$ cat config.mk
export PLATFORM = asap7
export DESIGN_NAME = writeback_queue_flat
export DESIGN_NICKNAME = d
export VERILOG_FILES = /design/src/rtl/writeback_queue_if.sv /design/src/rtl/writeback_queue.sv /design/src/flat_wrapper.sv
export SDC_FILE = /design/constraint.sdc
export NUM_CORES = 1
export LEC_CHECK = 0
export BUFFER_PORTS_ARGS = -buffer_cell BUFx2_ASAP7_75t_R
export CAP_MARGIN = 25
export CORE_ASPECT_RATIO = 1.1
export CORE_MARGIN = 0.75
export CORE_UTILIZATION = 25
export CORNER = TC
export DETAILED_ROUTE_END_ITERATION = 7
export HOLD_SLACK_MARGIN = 5.0
export MAX_ROUTING_LAYER = M5
export PLACE_DENSITY = 0.39
export SLEW_MARGIN = 5
export SYNTH_ARGS = -nofsm -noshare
export SYNTH_HDL_FRONTEND = slang
export SYNTH_SLANG_ARGS = --single-unit
$ cat constraint.sdc
# times in ps, capacitances in fF
create_clock -name clk -period 850 [get_ports clk]
set_input_delay 255 -clock clk [delete_from_list [all_inputs] [get_ports clk]]
set_output_delay 255 -clock clk [all_outputs]
set_load 2 [all_outputs]
$ cat src/rtl/writeback_queue_if.sv
// writeback_queue_if: memory-stage input, control-unit stalls, register-file head port and bypass lookups of the writeback queue
interface writeback_queue_if #(
    parameter int REGNO_W = 5,
    parameter int REG_W   = 32,
    parameter int DEPTH   = 4,
    parameter int CNT_W   = $clog2(DEPTH + 1)
);
    logic               exec_stall, mem_stall, fetch_stall, nullify;
    logic               valid;
    logic [REGNO_W-1:0] rd_no;
    logic [REG_W-1:0]   rd_val;
    logic               full, empty;
    logic [CNT_W-1:0]   count;
    logic               rf_we, rf_gnt;
    logic [REGNO_W-1:0] head_no;
    logic [REG_W-1:0]   head_val;
    logic [REGNO_W-1:0] rs_no, rt_no;
    logic               rs_hit, rt_hit;
    logic [REG_W-1:0]   rs_val, rt_val;
    modport master (
        output exec_stall, mem_stall, fetch_stall, nullify, valid, rd_no, rd_val, rf_gnt, rs_no, rt_no,
        input  full, empty, count, rf_we, head_no, head_val, rs_hit, rt_hit, rs_val, rt_val
    );
    modport slave (
        input  exec_stall, mem_stall, fetch_stall, nullify, valid, rd_no, rd_val, rf_gnt, rs_no, rt_no,
        output full, empty, count, rf_we, head_no, head_val, rs_hit, rt_hit, rs_val, rt_val
    );
endinterface

$ cat src/rtl/writeback_queue.sv
// writeback_queue: in-order retire queue feeding the register file write port, with youngest-match bypass lookups
module writeback_queue #(
    parameter int REGNO_W = 5,
    parameter int REG_W   = 32,
    parameter int DEPTH   = 4,
    parameter int CNT_W   = $clog2(DEPTH + 1)
) (
    input logic clk,
    input logic nrst,
    writeback_queue_if.slave wb
);
    localparam int PTR_W = $clog2(DEPTH);
    logic [REGNO_W-1:0] ent_no  [DEPTH];
    logic [REG_W-1:0]   ent_val [DEPTH];
    logic [DEPTH-1:0]   ent_vld;
    logic [PTR_W-1:0]   wr_ptr, rd_ptr, idx;
    logic [CNT_W-1:0]   count;
    logic               core_stall, push, pop;
    assign core_stall = wb.exec_stall | wb.mem_stall | wb.fetch_stall;
    assign push = wb.valid & ~core_stall & ~wb.nullify & ~wb.full & (wb.rd_no != '0);
    assign pop  = wb.rf_we & wb.rf_gnt;
    always_ff @(posedge clk or negedge nrst) begin
        if (!nrst) begin
            wr_ptr  <= '0;
            rd_ptr  <= '0;
            count   <= '0;
            ent_vld <= '0;
        end else begin
            wr_ptr <= push ? wr_ptr + PTR_W'(1) : wr_ptr;
            rd_ptr <= pop ? rd_ptr + PTR_W'(1) : rd_ptr;
            count  <= count + CNT_W'(push) - CNT_W'(pop);
            for (int k = 0; k < DEPTH; k++)
                ent_vld[k] <= (push && wr_ptr == PTR_W'(k)) || (ent_vld[k] && !(pop && rd_ptr == PTR_W'(k)));
        end
    end
    always_ff @(posedge clk) begin
        if (push) begin
            ent_no[wr_ptr]  <= wb.rd_no;
            ent_val[wr_ptr] <= wb.rd_val;
        end
    end
    assign wb.count    = count;
    assign wb.full     = count == CNT_W'(DEPTH);
    assign wb.empty    = count == '0;
    assign wb.rf_we    = count != '0;
    assign wb.head_no  = count == '0 ? '0 : ent_no[rd_ptr];
    assign wb.head_val = count == '0 ? '0 : ent_val[rd_ptr];
    // walk oldest to youngest so the last match wins
    always_comb begin
        wb.rs_hit = 1'b0;
        wb.rs_val = '0;
        wb.rt_hit = 1'b0;
        wb.rt_val = '0;
        idx       = '0;
        for (int k = 0; k < DEPTH; k++) begin
            idx = rd_ptr + PTR_W'(k);
            if (ent_vld[idx] && wb.rs_no != '0 && ent_no[idx] == wb.rs_no) begin
                wb.rs_hit = 1'b1;
                wb.rs_val = ent_val[idx];
            end
            if (ent_vld[idx] && wb.rt_no != '0 && ent_no[idx] == wb.rt_no) begin
                wb.rt_hit = 1'b1;
                wb.rt_val = ent_val[idx];
            end
        end
    end
endmodule
$ cat src/flat_wrapper.sv
// flat-port wrapper written by rule: the top's interface ports become plain ports
module writeback_queue_flat 
#(
    parameter int REGNO_W = 5,
    parameter int REG_W   = 32,
    parameter int DEPTH   = 4,
    parameter int CNT_W   = $clog2(DEPTH + 1)
)
  (clk, nrst, wb_exec_stall, wb_mem_stall, wb_fetch_stall, wb_nullify, wb_valid, wb_rd_no, wb_rd_val, wb_rf_gnt, wb_rs_no, wb_rt_no, wb_full, wb_empty, wb_count, wb_rf_we, wb_head_no, wb_head_val, wb_rs_hit, wb_rt_hit, wb_rs_val, wb_rt_val);
  writeback_queue_if #(.REGNO_W(REGNO_W), .REG_W(REG_W), .DEPTH(DEPTH), .CNT_W(CNT_W)) wb_i ();
  input logic clk;
  input logic nrst;
  input wire logic [$bits(wb_i.exec_stall)-1:0] wb_exec_stall;
  input wire logic [$bits(wb_i.mem_stall)-1:0] wb_mem_stall;
  input wire logic [$bits(wb_i.fetch_stall)-1:0] wb_fetch_stall;
  input wire logic [$bits(wb_i.nullify)-1:0] wb_nullify;
  input wire logic [$bits(wb_i.valid)-1:0] wb_valid;
  input wire logic [$bits(wb_i.rd_no)-1:0] wb_rd_no;
  input wire logic [$bits(wb_i.rd_val)-1:0] wb_rd_val;
  input wire logic [$bits(wb_i.rf_gnt)-1:0] wb_rf_gnt;
  input wire logic [$bits(wb_i.rs_no)-1:0] wb_rs_no;
  input wire logic [$bits(wb_i.rt_no)-1:0] wb_rt_no;
  output wire logic [$bits(wb_i.full)-1:0] wb_full;
  output wire logic [$bits(wb_i.empty)-1:0] wb_empty;
  output wire logic [$bits(wb_i.count)-1:0] wb_count;
  output wire logic [$bits(wb_i.rf_we)-1:0] wb_rf_we;
  output wire logic [$bits(wb_i.head_no)-1:0] wb_head_no;
  output wire logic [$bits(wb_i.head_val)-1:0] wb_head_val;
  output wire logic [$bits(wb_i.rs_hit)-1:0] wb_rs_hit;
  output wire logic [$bits(wb_i.rt_hit)-1:0] wb_rt_hit;
  output wire logic [$bits(wb_i.rs_val)-1:0] wb_rs_val;
  output wire logic [$bits(wb_i.rt_val)-1:0] wb_rt_val;
  assign wb_i.exec_stall = wb_exec_stall;
  assign wb_i.mem_stall = wb_mem_stall;
  assign wb_i.fetch_stall = wb_fetch_stall;
  assign wb_i.nullify = wb_nullify;
  assign wb_i.valid = wb_valid;
  assign wb_i.rd_no = wb_rd_no;
  assign wb_i.rd_val = wb_rd_val;
  assign wb_i.rf_gnt = wb_rf_gnt;
  assign wb_i.rs_no = wb_rs_no;
  assign wb_i.rt_no = wb_rt_no;
  assign wb_full = wb_i.full;
  assign wb_empty = wb_i.empty;
  assign wb_count = wb_i.count;
  assign wb_rf_we = wb_i.rf_we;
  assign wb_head_no = wb_i.head_no;
  assign wb_head_val = wb_i.head_val;
  assign wb_rs_hit = wb_i.rs_hit;
  assign wb_rt_hit = wb_i.rt_hit;
  assign wb_rs_val = wb_i.rs_val;
  assign wb_rt_val = wb_i.rt_val;
  writeback_queue #(.REGNO_W(REGNO_W), .REG_W(REG_W), .DEPTH(DEPTH), .CNT_W(CNT_W)) u_core (.clk(clk), .nrst(nrst), .wb(wb_i));
endmodule
# [After elaboration in Yosys (flattened, before gate mapping)]
# Memory sizes are Yosys's and may differ from the RTL's.
# Index checks and enable logic that the tools add are counted.
[totals] register_bits=11 ram_bits=148 in_bits=55 out_inout_bits=109 wordCells=112 mem_count=2
[mem_list] memory="u_core.ent_val" depth=4 word_bits=32 read_ports=4 rd_ports_with_merged_regs=0 wr=1 line="writeback_queue.sv:14" rtl="logic [REG_W-1:0] ent_val [DEPTH];"
[mem_list] memory="u_core.ent_no" depth=4 word_bits=5 read_ports=4 rd_ports_with_merged_regs=0 wr=1 line="writeback_queue.sv:13" rtl="logic [REGNO_W-1:0] ent_no [DEPTH];"
[classes] add_sub_neg=6 magnitude_cmp=4 n_eq_ne=15 n_mux=28 bitwise_logic=10 n_reduce_logical=43
[op_table] cell="two-way mux 32 bit" n=9
[op_table] cell="== test 5 bit" n=8
[op_table] cell="logical AND 1 bit" n=28
[op_table] cell="nonzero test 5 bit" n=3
[op_table] cell="two-way mux 1 bit" n=14
[op_table] cell="< comparator 2 x 3 -> 1 bit, second input constant" n=4
[op_table] cell="binary-select mux 1 bit (select 2 bit)" n=4
[op_table] cell="== test 2 bit, second input constant" n=4
[op_table] cell="AND 1 bit" n=5
[op_table] cell="two-way mux 5 bit" n=1
[op_table] cell="adder 2 x 1 -> 2 bit, second input constant" n=2
[op_table] cell="adder 2 bit, second input constant" n=2
[op_table] cell="== test 2 x 1 -> 1 bit, second input constant" n=2
[op_table] cell="logical NOT 1 bit" n=4
[op_table] cell="logical NOT 2 bit" n=2
[op_table] cell="logical OR 1 bit" n=4
[op_table] cell="adder 3 x 1 -> 3 bit" n=1
[op_table] cell="== test 3 bit, second input constant" n=1
[op_table] cell="logical NOT 3 bit" n=1
[op_table] cell="NOT 1 bit" n=3
[op_table] cell="nonzero test 3 bit" n=1
[op_table] cell="subtractor 3 x 1 -> 3 bit" n=1
[op_table] cell="OR 1 bit" n=2

# [Longest topological paths before layout]
# Gate-level depths: netlist of the first run.
[logic_depth] depth_word=9 mapped_depth=12 depth_no_buf=9

# [Least setup slack after synthesis of the first run]
# No wires, ideal clock.
[synth_path] path_kind="input port to output port" start="input wb_rs_no[0]" end="output wb_rs_val[20]" arrival_ps=542.3 required_time_ps=595.0 setup_slack_ps=52.7 cell_stages=10 path_buffers=3 path_cell_list="BUFx2 -> NOR2x1 -> OA211x2 -> AOI21x1 -> AND3x1 -> AND4x2 -> AOI221x1 -> BUFx3 -> BUFx6f -> AO221x1"
[synth_via] elab_chain_cells=7 elab_cells_between_ends=17 cone_classes="eq/ne (4); mux (4); reduce/logical (9)"
[synth_lines] element="from (decl)" line="flat_wrapper.sv:21" rtl="input wire logic [$bits(wb_i.rs_no)-1:0] wb_rs_no;"
[synth_lines] element="nonzero test 5 bit" line="writeback_queue.sv:57" rtl="if (ent_vld[idx] && wb.rs_no != '0 && ent_no[idx] == wb.rs_no) begin"
[synth_lines] element="logical AND 1 bit (2 in series)" line="writeback_queue.sv:57"
[synth_lines] element="two-way mux 32 bit (3 in series)" line="writeback_queue.sv:57"
[synth_lines] element="two-way mux 32 bit (*)" line="writeback_queue.sv:57"
[synth_lines] element="to (decl)" line="flat_wrapper.sv:31" rtl="output wire logic [$bits(wb_i.rs_val)-1:0] wb_rs_val;"
# Every way passes the cells marked *; elsewhere a longest branch is shown, timed or not.

# [Worst setup path after layout of the first run]
[layout_path] start="input wb_rs_no[3]" end="output wb_rs_val[5]"
# Same word-level chain as after synthesis.

==> results of run 1 <==
[registers in the layout, summed over array words and instances, names as in the netlist]
signal	cells
u_core.ent_no	20
u_core.ent_val	128
u_core.ent_vld	4
u_core.rd_ptr	2
u_core.wb.count	3
u_core.wr_ptr	2
[metrics by stage]
step,instances,setup slack (ps),instance area [um^2]
6_report,2254,19.66,229.8
5_1_grt,2254,2.818,229.8
4_1_cts,2254,5.696,229.5
3_5_place_dp,2223,21.99,222.4
3_3_place_gp,2223,24.77,222.4
2_1_floorplan,1890,52.68,209.0
[layout make-up]
cell class | instances | area [um^2] | area share [%]
well taps | 278 | 8.106 | 3.527
multi-input cells | 1437 | 143.1 | 62.26
flip-flops and latches | 159 | 47.33 | 20.59
clock inverters | 7 | 0.5978 | 0.2601
repair buffers | 230 | 18.91 | 8.229
tie cells | 11 | 0.4811 | 0.2094
inverters | 108 | 4.811 | 2.094
clock buffers | 24 | 6.488 | 2.823
[power groups by stage]
stage	clock, mW	sequential (mW)	combinational [mW]
3_3_place_gp	0	0.470	1.65
2_1_floorplan	0	0.459	1.40
5_1_grt	0.276	0.469	1.73
4_1_cts	0.268	0.463	1.65
6_report	0.263	0.463	1.65
3_5_place_dp	0	0.470	1.65
[worst max-delay path: stages]
cell	delay (ps)
BUFx2	31
INVx1	21
XNOR2x2	42
AO211x2	24
OR5x1	66
AND3x1	35
BUFx6f	25
AO221x1	39
BUFx2	25
[layout by cell type, fill, tap and decap left out, types with 74 or more instances in the layout]
cell type,count
NOR2x1,109
DFFHQNx1,148
AND2x2,277
AND4x1,97
AOI21x1,74
OA21x2,119
BUFx2,166
INVx1,106
NAND2x1,155
AO21x1,307
[how the worst max path moves through the flow]
stage                                 from             to  slack, ps  cells past startpoint
after detailed placement       wb_rs_no[3]  wb_rs_val[28]         22                      9
after global routing      u_core.rd_ptr[0]   wb_rt_val[0]          3                     10
after CTS                 u_core.rd_ptr[0]  wb_rs_val[15]          6                     10
after global placement         wb_rs_no[3]  wb_rs_val[29]         25                      9
after floorplan                wb_rs_no[0]  wb_rs_val[20]         53                     10
final                          wb_rs_no[3]   wb_rs_val[5]         20                      9
[cell families (layout without fill, tap and decap cells)]
logic type      Yosys count  count (layout)  synth area share, %
other cells               1              11              0.02097
flops                   159             159                22.69
buf+inv                 283             369                8.788
xor+xnor                 25              25                1.923
compound gates          669             669                34.09
fa+ha+maj                 1               1              0.09787
simple gates            742             742                32.39
[per-layer routing]
metal / wire (um) / GRT usage [%] / share of wire, % / vias to the layer above
M4: 359 / 1.798 / 5.4 / 112
M7: 0 / - / 0 / -
M5: 167 / 1.771 / 2.5 / 0
M1: - / - / - / 6683
M3: 3226 / 17.64 / 49 / 687
M2: 2886 / 20.16 / 43 / 9603
M6: 0 / - / 0 / 0
==> key figures, run 1 <==
Cells and area
  – Layout cell share with drive strength beyond 1: 39.47%
  – Layout area overhead: 10.19%
  – Final core utilization: 27.90%
  – Antenna fix cells: 0
  – Number of fill cells in the layout: 4020
  – Post-layout nets: 2020

CTS
  – Clock-pin slew on the worst setup and hold paths: 13 ps
  – Post-CTS Setup Bufs: 0
  – H-tree levels: 4
  – Clock Latency Late Sink: 84 ps
  – Count of hold buffers inserted by post-cts repair: 0
  – Total number of clock tree sinks: 159
  – Clock tree buffer depth: 2
  – TritonCTS buffer count: 17
  – Clock tree from TritonCTS: done
  – Root buffer cell: BUFx8
  – Post-cts gate resize count: 0

STA
  – Hold WS: 62.57 ps
  – Post-route setup TNS: 0 ps
  – Final-report hold violation count: 0
  – Highest attainable clock frequency: 1.204 GHz
  – Setup skew after layout: 8.103 ps
  – Count of endpoints failing setup in the final report: 0
  – RSZ-0062 raised after global routing: false
  – Share of the clock period used by the worst path after layout: 97.69%
  – Count of pins over their slew limit: 0
  – Final critical-path required period: 830.3 ps
  – Worst-Margin Slew: 263.3 ps
  – Worst slew margin relative to its limit: 17.71%

Floorplanning
  – Die width: 29.04 um
  – Count of standard-cell rows: 111
  – Die outline height: 31.79 um
  – I/O pin cnt: 164
  – Initial Util: 25.32%
  – Floorplan core area: 823.8 um^2
  – Die Area: 923.2 um^2

Hold path
  – Cells on Worst Hold Path: 1
  – Kind of path behind the tightest hold check: reg2reg
  – Min-Delay Startpoint: u_core.ent_vld[2]
  – Worst hold path endpoint: u_core.ent_vld[2]

Detailed routing
  – First-iteration detailed-routing DRC count: 285
  – Wire length per cell: 2.945 um
  – First-pass iteration count of the detailed router: 4
  – ANT nets after route: 0
  – Count of vias placed by the detailed router: 17090
  – Total wire length: 6639 um
  – Vias per Instance: 7.580
  – Remaining routing DRC violations: 0

Synthesis
  – Yosys reg bits: 159
  – Yosys top cell area share: 20.69%
  – Leading post-synthesis cells by cell area: DFFHQNx1, AO21x1, AND2x2
  – Top_reg_cell synth: DFFHQNx1
  – Most used standard cells in the synthesized netlist: AO21x1, AND2x2, BUFx2
  – Warning count from the yosys run: 1
  – Post-synthesis instance area: 208.6 um^2
  – Post-Synthesis Cells: 1880
  – Library cell occupying the most area in the post-synthesis netlist: DFFHQNx1
  – Post-synthesis async set-or-reset flop share: 6.918%
  – Most common cell in the synthesized netlist: AO21x1
  – Fraction of the yosys area taken by sequential cells: 22.69%
  – Synthesized area per cell: 0.1109 um^2
  – Number of distinct library cell variants in the gate-level netlist after synthesis: 41

Power
  – Portion of total power attributed to the clock network: 11.1%
  – P_sw: 1.073 mW
  – Static leakage: 209.5 nW
  – Sequential Power Share: 19.4%
  – Internal Pwr Total: 1.309 mW
  – Maximum vdd drop: 3.464 mV
  – Net switching fraction of the power: 45.04%
  – Tot Pwr: 2.381 mW
  – Power density of the placed cells: 10360 mW/mm^2
  – Fraction of power consumed by combinational cells: 69.5%

Setup path
  – R2r endpoint: u_core.wb.count[2]
  – Number of cells traversed by the worst register-to-register path: 9
  – Maximum net fanout on the critical path: 14
  – Type of element launching the critical path: input pin
  – Reg-to-Reg Start: u_core.wb.count[1]
  – Register-to-register path setup slack: 402 ps
  – Data arrival at the endpoint of the critical path: 575 ps
  – Worst setup EP type: output pin
  – Critical path data required time: 595 ps
  – Kind of critical path: in2out

Placed design
  – Weighted congestion reported at the end of routability-driven placement: 0.6096
  – Final HPWL DP: 4764 um
  – Quantity of I/O buffers inserted on ports: 163

Global routing
  – Largest net degree at the start of global routing: 100
  – GRT Util Overall: 11.12%
  – Wire length of the first global-routing pass: 9447 um
  – Total overflow reported by the global router: 0
  – Via count of the first global-routing pass: 15330

Outcome
  – Run status: completed

Run
  – Maxcap violations: 0
Power figures use the tool's default switching activity.
==> inputs of run 2 (changes only) <==
--- a/config.mk
+++ b/config.mk
@@ -14,7 +14,7 @@
 export DETAILED_ROUTE_END_ITERATION = 7
 export HOLD_SLACK_MARGIN = 5.0
 export MAX_ROUTING_LAYER = M5
-export PLACE_DENSITY = 0.39
+export PLACE_DENSITY = 0.47
 export SLEW_MARGIN = 5
 export SYNTH_ARGS = -nofsm -noshare
 export SYNTH_HDL_FRONTEND = slang
==> run 2 against run 1 <==
Clock skew down 1.4 ps. Critical endpoint is now wb_rt_val[14]. Fmax decreased by 1.5%. Global-route usage is 0.48 points lower. Register-to-register slack better by 14 ps. Critical path type is now reg2out.
==> key figures, run 2 (synthesis results as in run 1) <==
STA
  – Highest attainable clock frequency: 1.187 GHz (-1.5%)
  – Worst slew margin relative to its limit: 19.33% (+1.6 points)
  – Worst-Margin Slew: 258.1 ps (-5.209 ps)
  – RSZ-0062 raised after global routing: false
  – Post-route setup TNS: 0 ps (unchanged)
  – Hold WS: 60.05 ps (-2.521 ps)
  – Count of pins over their slew limit: 0 (unchanged)
  – Final critical-path required period: 842.6 ps (+12.22 ps)
  – Setup skew after layout: 6.683 ps (-1.419 ps)
  – Final-report hold violation count: 0 (unchanged)
  – Count of endpoints failing setup in the final report: 0 (unchanged)
  – Share of the clock period used by the worst path after layout: 99.13% (+1.4 points)

Setup path
  – Register-to-register path setup slack: 416 ps (+14 ps)
  – Critical path's largest stage delay: 77 ps (+11 ps)
  – Number of cells traversed by the worst register-to-register path: 10 (+1)
  – Kind of critical path: reg2out
  – Critical path data required time: 595 ps (about the same)
  – Reg-to-Reg Start: u_core.wb.count[1]
  – CP startpoint: u_core.rd_ptr[1]
  – R2r endpoint: u_core.wb.count[2]
  – Critical path's top delay family: compound AO/OA/AOI/OAI gates
  – CP max stage cell: DFFASRHQNx1
  – Critical path depth: 9 (unchanged)
  – Maximum net fanout on the critical path: 110 (+96)
  – Type of element launching the critical path: flip-flop
  – Cells traversed along the worst timing path: BUFx10 > OA211x2 > AO21x1 > XNOR2x2 > AND5x1 > BUFx10 > OR3x1 > OA211x2 > BUFx2
  – Crit path buffers/inverters: 3 (-1)
  – Data arrival at the endpoint of the critical path: 588 ps (+12 ps)
  – Worst setup EP type: output pin
  – CP endpoint: wb_rt_val[14]

Cells and area
  – Antenna fix cells: 0 (unchanged)
  – Largest registers: u_core.ent_val (128), u_core.ent_no (20), u_core.ent_vld (4)
  – Register containing the most flip-flops in the final layout: u_core.ent_val
  – Total non-filler cell area in the finished layout: 230.4 um^2 (+0.25%)
  – Post-layout nets: 2016 (-0.20%)
  – Layout cell share with drive strength beyond 1: 39.30% (-0.17 points)
  – Largest register FFs: 128 (unchanged)
  – Commonest non-fill, non-tap cells in the layout: AO21x1, AND2x2, BUFx2
  – Commonest non-fill, non-tap cell in the layout: AO21x1
  – Layout area overhead: 10.47%

CTS
  – Total number of clock tree sinks: 159 (unchanged)
  – TritonCTS buffer count: 17 (unchanged)
  – Root buffer cell: BUFx8
  – Clock-pin slew on the worst setup and hold paths: 13 ps (about the same)
  – H-tree levels: 4 (unchanged)
  – Count of hold buffers inserted by post-cts repair: 0 (unchanged)
  – Clock Latency Late Sink: 83 ps (about the same)
  – Clock tree from TritonCTS: done
  – Clock tree buffer depth: 2 (unchanged)

Detailed routing
  – Total M4 wirelength after detailed routing: 534 um (+49%)
  – First-iteration detailed-routing DRC count: 342 (+20%)
  – ANT nets after route: 0 (unchanged)
  – Total wire length: 6305 um (-5.0%)
  – M3 Routed Length: 3110 um (-3.6%)
  – Vias per Instance: 7.605 (+0.34%)
  – First-pass iteration count of the detailed router: 4 (unchanged)
  – M2 wire length: 2502 um (-13%)
  – Count of vias placed by the detailed router: 17110 (+0.16%)
  – Wire length per cell: 2.802 um (-4.9%)
  – Remaining routing DRC violations: 0 (unchanged)

Run
  – Maxcap violations: 0 (unchanged)

Global routing
  – Largest net degree at the start of global routing: 111 (+11%)
  – Via count of the first global-routing pass: 15560 (+1.5%)
  – Total overflow reported by the global router: 0 (unchanged)
  – GRT Util Overall: 10.64% (-0.48 points)
  – Wire length of the first global-routing pass: 9180 um (-2.8%)

Floorplanning
  – Floorplan core area: 823.8 um^2 (unchanged)
  – Die Area: 923.2 um^2 (unchanged)
  – Count of standard-cell rows: 111 (unchanged)
  – Die outline height: 31.79 um (unchanged)
  – I/O pin cnt: 164 (unchanged)
  – Initial Util: 25.32% (unchanged)
  – Die width: 29.04 um (unchanged)

Power
  – Static leakage: 209.9 nW (+0.19%)
  – Internal Pwr Total: 1.340 mW (+2.4%)
  – Maximum vdd drop: 3.065 mV (-12%)
  – Portion of total power attributed to the clock network: 11.9% (+0.8 points)
  – Fraction of power consumed by combinational cells: 68.8% (-0.7 points)
  – Sequential Power Share: 19.3% (about the same)
  – Net switching fraction of the power: 44.09% (-0.95 points)
  – Power density of the placed cells: 10410 mW/mm^2 (+0.43%)
  – P_sw: 1.057 mW (-1.4%)

Placed design
  – Weighted congestion reported at the end of routability-driven placement: 0.5917 (-2.9%)
  – Area of placed instances: 221.8 um^2 (-0.24%)
  – Final HPWL DP: 4479 um (-6.0%)
  – Quantity of I/O buffers inserted on ports: 163 (unchanged)

Hold path
  – Kind of path behind the tightest hold check: reg2reg

Outcome
  – Run status: completed
-- run 2: changes by cell type in the layout (fill, tap and decap cells not counted) --
cell | before | now
BUFx3 | 50 | 43
BUFx24 | 1 | 4
BUFx6f | 14 | 16
AND2x2 | 277 | 278
AND2x4 | 1 | 0
AND5x1 | 1 | 2
AND5x2 | 2 | 1
INVx3 | 5 | 4
INVx6 | 2 | 1
-- run 2: worst min path at each step --
stage                           start           endpoint  slack (ps)  cells past startpoint
floorplan           u_core.ent_vld[0]  u_core.ent_vld[0]          58                      1
global placement    u_core.ent_vld[2]  u_core.ent_vld[2]          60                      1
detailed placement  u_core.ent_vld[2]  u_core.ent_vld[2]          61                      1
CTS                 u_core.ent_vld[2]  u_core.ent_vld[2]          61                      1
global route        u_core.ent_vld[0]  u_core.ent_vld[0]          63                      1
finish              u_core.ent_vld[2]  u_core.ent_vld[2]          60                      1
-- run 2: per-layer routing --
layer | vias to the layer above | track usage (%) | share of wire (%)
M5 | 0 | 1.819 | 2.5
M1 | 6675 | - | -
M6 | 0 | - | 0
M2 | 9496 | 17.98 | 40
M7 | - | - | 0
M4 | 128 | 2.947 | 8.5
M3 | 813 | 16.93 | 49
-- run 2: layout make-up --
class,instances,area [um^2]
fill,3915,593.4
tap,278,8.106
timing repair buffer,226,19.03
multi-input combinational,1437,142.9
sequential,159,47.33
clock inverter,5,0.4082
inverter,108,4.811
clock buffer,26,7.363
tie,11,0.4811
-- run 2: timing repair --
action	4_1_cts	5_1_grt
gates resized for setup	0	0
setup buffers	0	3
endpoints found under the hold margin	0	0
endpoints found under the setup margin	0	69
-- run 2: power by group through the flow --
stage | registers [mW] | clock network [mW] | logic, mW
after floorplan | 0.459 | 0 | 1.40
after global placement | 0.474 | 0 | 1.62
after detailed placement | 0.475 | 0 | 1.63
after CTS | 0.468 | 0.291 | 1.63
after global routing | 0.470 | 0.300 | 1.72
final | 0.463 | 0.286 | 1.65
-- run 2: metrics by stage --
| stage | worst slack, ps | instances | utilization [%] | power, mW |
|---|---|---|---|---|
| after floorplan | 52.68 | 1890 | - | 1.855 |
| after global placement | 27.76 | 2215 | 26.93 | 2.098 |
| after detailed placement | 24.86 | 2215 | 26.93 | 2.104 |
| after CTS | 2.065 | 2246 | 27.87 | 2.393 |
| after global routing | 7.386 | 2250 | 27.97 | 2.494 |
| final | 7.433 | 2250 | 27.97 | 2.397 |
==> inputs of run 3 (changes only) <==
--- a/config.mk
+++ b/config.mk
@@ -5,6 +5,7 @@
 export SDC_FILE = /design/constraint.sdc
 export NUM_CORES = 1
 export LEC_CHECK = 0
+export ABC_AREA = 1
 export BUFFER_PORTS_ARGS = -buffer_cell BUFx2_ASAP7_75t_R
 export CAP_MARGIN = 25
 export CORE_ASPECT_RATIO = 1.1
@@ -14,7 +15,7 @@
 export DETAILED_ROUTE_END_ITERATION = 7
 export HOLD_SLACK_MARGIN = 5.0
 export MAX_ROUTING_LAYER = M5
-export PLACE_DENSITY = 0.47
+export PLACE_DENSITY = 0.46
 export SLEW_MARGIN = 5
 export SYNTH_ARGS = -nofsm -noshare
 export SYNTH_HDL_FRONTEND = slang
==> run 3 against run 2 <==
Wire length grew 4.4%. Fmax is 1.0% higher. Final area increased by 9.8%. Sequential share of layout area decreased by 1.8 points. Clock-buffer cell count up 2. Largest power group unchanged. Highest routed layer unchanged.
==> key figures, run 3 <==
Outcome
  – Run status: completed

Placed design
  – Worst Setup Slack post-DPL: 3.307 ps (-21.55 ps)
  – Final HPWL DP: 4650 um (+3.8%)
  – Weighted congestion reported at the end of routability-driven placement: 0.6033 (+2.0%)
  – Cell count after placement: 2422 (+9.3%)
  – Quantity of I/O buffers inserted on ports: 163 (unchanged)

Synthesis
  – Leading post-synthesis cells by cell area: DFFHQNx1, NOR2x1, AO21x1
  – Most common cell in the synthesized netlist: NOR2x1
  – Top_reg_cell synth: DFFHQNx1
  – Warning count from the yosys run: 1 (unchanged)
  – Post-synthesis async set-or-reset flop share: 6.918% (unchanged)
  – Synthesized area per cell: 0.1114 um^2 (+0.42%)
  – Fraction of the yosys area taken by sequential cells: 20.48% (-2.2 points)
  – Post-synthesis instance area: 231.0 um^2 (+11%)
  – Yosys reg bits: 159 (unchanged)
  – Number of distinct library cell variants in the gate-level netlist after synthesis: 34 (-17%)
  – Post-Synthesis Cells: 2074 (+10%)
  – Yosys top cell area share: 18.68% (-2.0 points)
  – Most used standard cells in the synthesized netlist: NOR2x1, AO21x1, NAND2x1
  – Library cell occupying the most area in the post-synthesis netlist: DFFHQNx1

STA
  – Highest attainable clock frequency: 1.199 GHz (+1.0%)
  – Final-report hold violation count: 0 (unchanged)
  – Count of endpoints failing setup in the final report: 0 (unchanged)
  – Count of pins over their slew limit: 0 (unchanged)
  – Worst-Margin Slew: 233.2 ps (-24.97 ps)
  – Final critical-path required period: 834.1 ps (-8.468 ps)
  – Worst slew margin relative to its limit: 27.14% (+7.8 points)
  – Post-route setup TNS: 0 ps (unchanged)
  – PnR worst setup slack: 15.90 ps (+8.468 ps)
  – Share of the clock period used by the worst path after layout: 98.13% (-1.0 points)
  – RSZ-0062 raised after global routing: false
  – Setup skew after layout: 9.202 ps (+2.519 ps)

Power
  – Maximum vdd drop: 4.609 mV (+50%)
  – Sequential Power Share: 20.7% (+1.4 points)
  – P_sw: 1.118 mW (+5.7%)
  – Portion of total power attributed to the clock network: 13.9% (+2.0 points)
  – Net switching fraction of the power: 47.26% (+3.2 points)
  – Static leakage: 234.3 nW (+12%)
  – Internal Pwr Total: 1.247 mW (-7.0%)
  – Fraction of power consumed by combinational cells: 65.4% (-3.4 points)
  – Power density of the placed cells: 9348 mW/mm^2 (-10%)

Cells and area
  – Commonest non-fill, non-tap cells in the layout: NOR2x1, AO21x1, NAND2x1
  – Largest register FFs: 128 (unchanged)
  – Layout area overhead: 9.498%
  – Layout cell share with drive strength beyond 1: 22.08% (-17 points)
  – Multi-input logic area: 165.6 um^2 (+16%)
  – Commonest non-fill, non-tap cell in the layout: NOR2x1
  – Antenna fix cells: 0 (unchanged)
  – Post-layout nets: 2208 (+9.5%)
  – Area used by sequential logic in the layout: 47.33 um^2 (unchanged)
  – Largest registers: u_core.ent_val (128), u_core.ent_no (20), u_core.ent_vld (4)
  – Number of fill cells in the layout: 4282 (+9.4%)
  – Register containing the most flip-flops in the final layout: u_core.ent_val
  – Final instance count without filler cells: 2458 (+9.2%)

Setup path
  – Maximum net fanout on the critical path: 32 (-71%)
  – Critical path data required time: 595 ps (about the same)
  – Worst setup EP type: output pin
  – Data arrival at the endpoint of the critical path: 579 ps (-8 ps)
  – Type of element launching the critical path: input pin
  – Kind of critical path: in2out

Global routing
  – Largest net degree at the start of global routing: 130 (+17%)
  – Wire length of the first global-routing pass: 9774 um (+6.5%)
  – Total overflow reported by the global router: 0 (unchanged)
  – GRT Util Overall: 10.26% (-0.38 points)
  – Via count of the first global-routing pass: 16610 (+6.8%)

Detailed routing
  – Total wire length: 6580 um (+4.4%)
  – First-pass iteration count of the detailed router: 4 (unchanged)
  – Count of vias placed by the detailed router: 17540 (+2.5%)
  – M2 wire length: 2710 um (+8.3%)
  – Remaining routing DRC violations: 0 (unchanged)
  – ANT nets after route: 0 (unchanged)
  – Vias per Instance: 7.136 (-6.2%)
  – Total M4 wirelength after detailed routing: 377 um (-29%)
  – First-iteration detailed-routing DRC count: 229 (-33%)
  – Wire length per cell: 2.677 um (-4.5%)
  – M3 Routed Length: 3273 um (+5.2%)

CTS
  – Clock tree buffer depth: 2 (unchanged)
  – H-tree levels: 4 (unchanged)
  – Clock-pin slew on the worst setup and hold paths: 15 ps (+2 ps)
  – Count of hold buffers inserted by post-cts repair: 0 (unchanged)
  – Clock Latency Late Sink: 85 ps (+2 ps)
  – Clock tree from TritonCTS: done
  – Root buffer cell: BUFx8
  – Total number of clock tree sinks: 159 (unchanged)
  – TritonCTS buffer count: 17 (unchanged)

Floorplanning
  – Initial Util: 25.27% (-0.049 points)
  – Die width: 30.48 um (+5.0%)
  – Count of standard-cell rows: 117 (+5.4%)
  – I/O pin cnt: 164 (unchanged)
  – Floorplan core area: 914.3 um^2 (+11%)
  – Die outline height: 33.38 um (+5.0%)
  – Die Area: 0.001018 mm^2 (+10%)

Run
  – Maxcap violations: 0 (unchanged)

Hold path
  – Kind of path behind the tightest hold check: reg2reg
run 3: changes by cell type in the layout (fill, tap and decap cells not counted), moves of 31 or more:
cell	before	now
AND2x2	278	174
AND4x1	97	0
AO21x1	307	381
AO221x1	31	0
INVx1	106	73
NAND2x1	155	218
NAND3x1	6	72
NOR2x1	109	411
NOR3x1	3	38
OA211x2	71	0
OA21x2	119	8
OAI21x1	27	183
OR3x1	57	7
run 3: area by class of cell:
class	count	share of cell area, %
well taps	293	3.377
clock inverters	4	0.1614
inverters	79	1.424
clock buffers	28	3.435
repair buffers	218	7.256
tie cells	11	0.1902
flip-flops and latches	159	18.71
multi-input cells	1666	65.45
run 3: repair_timing:
item / in CTS / in global routing
endpoints found under the setup margin: 50 / 16
setup buffers: 2 / 0
resized for setup: 0 / 2
run 3: routing by layer:
layer	up-vias	part of all wire [%]	global-route usage [%]
M1	6953	-	-
M2	9711	41	18.02
M3	733	50	16.21
M4	144	5.7	1.861
M5	0	3.3	2.111
M6	0	0	-
M7	-	0	-
run 3: final timing paths:
path                                       start                    end  slack [ps]  cells past startpoint
max                                  wb_rt_no[4]          wb_rt_val[17]          16                     13
min                        u_core.ent_val[1][31]  u_core.ent_val[1][31]          74                      2
max reg2reg                   u_core.wb.count[1]     u_core.wb.count[1]         425                      9
min reg2reg                u_core.ent_val[1][31]  u_core.ent_val[1][31]          74                      2
max in group asynchronous                   nrst       u_core.wr_ptr[0]         650                      1
min in group asynchronous                   nrst     u_core.wb.count[2]         173                      1
run 3: worst max-delay path, cell delays in order:
cell and delay [ps]:
BUFx2 24, INVx1 17, AND3x1 36, INVx1 21
OAI21x1 13, AOI21x1 16, NAND2x2 15, BUFx6f 42
NOR3x1 36, NOR2x1 18, OAI21x1 17, NAND2x1 14
BUFx2 24
run 3: logic make-up after synthesis:
family / after synthesis / synth area share [%]
xor+xnor: 24 / 1.679
buf+inv: 248 / 7.832
other cells: 1 / 0.01893
simple gates: 966 / 40.68
fa+ha+maj: 1 / 0.08835
flops: 159 / 20.48
compound gates: 675 / 29.22
run 3: stage by stage:
step	instance area [um^2]	util (%)	hold slack (ps)	power, mW
2_1_floorplan	231.5	-	67.71	1.861
3_3_place_gp	243.0	26.57	73.80	2.034
3_5_place_dp	243.0	26.57	73.82	2.045
4_1_cts	252.3	27.59	74.42	2.379
5_1_grt	253.0	27.67	75.74	2.469
6_report	253.0	27.67	74.45	2.365
run 3: power groups by stage:
stage / logic, mW / clock network (mW) / registers (mW)
floorplan: 1.38 / 0 / 0.484
global placement: 1.54 / 0 / 0.499
detailed placement: 1.55 / 0 / 0.500
CTS: 1.56 / 0.334 / 0.490
global route: 1.63 / 0.342 / 0.497
finish: 1.55 / 0.328 / 0.489
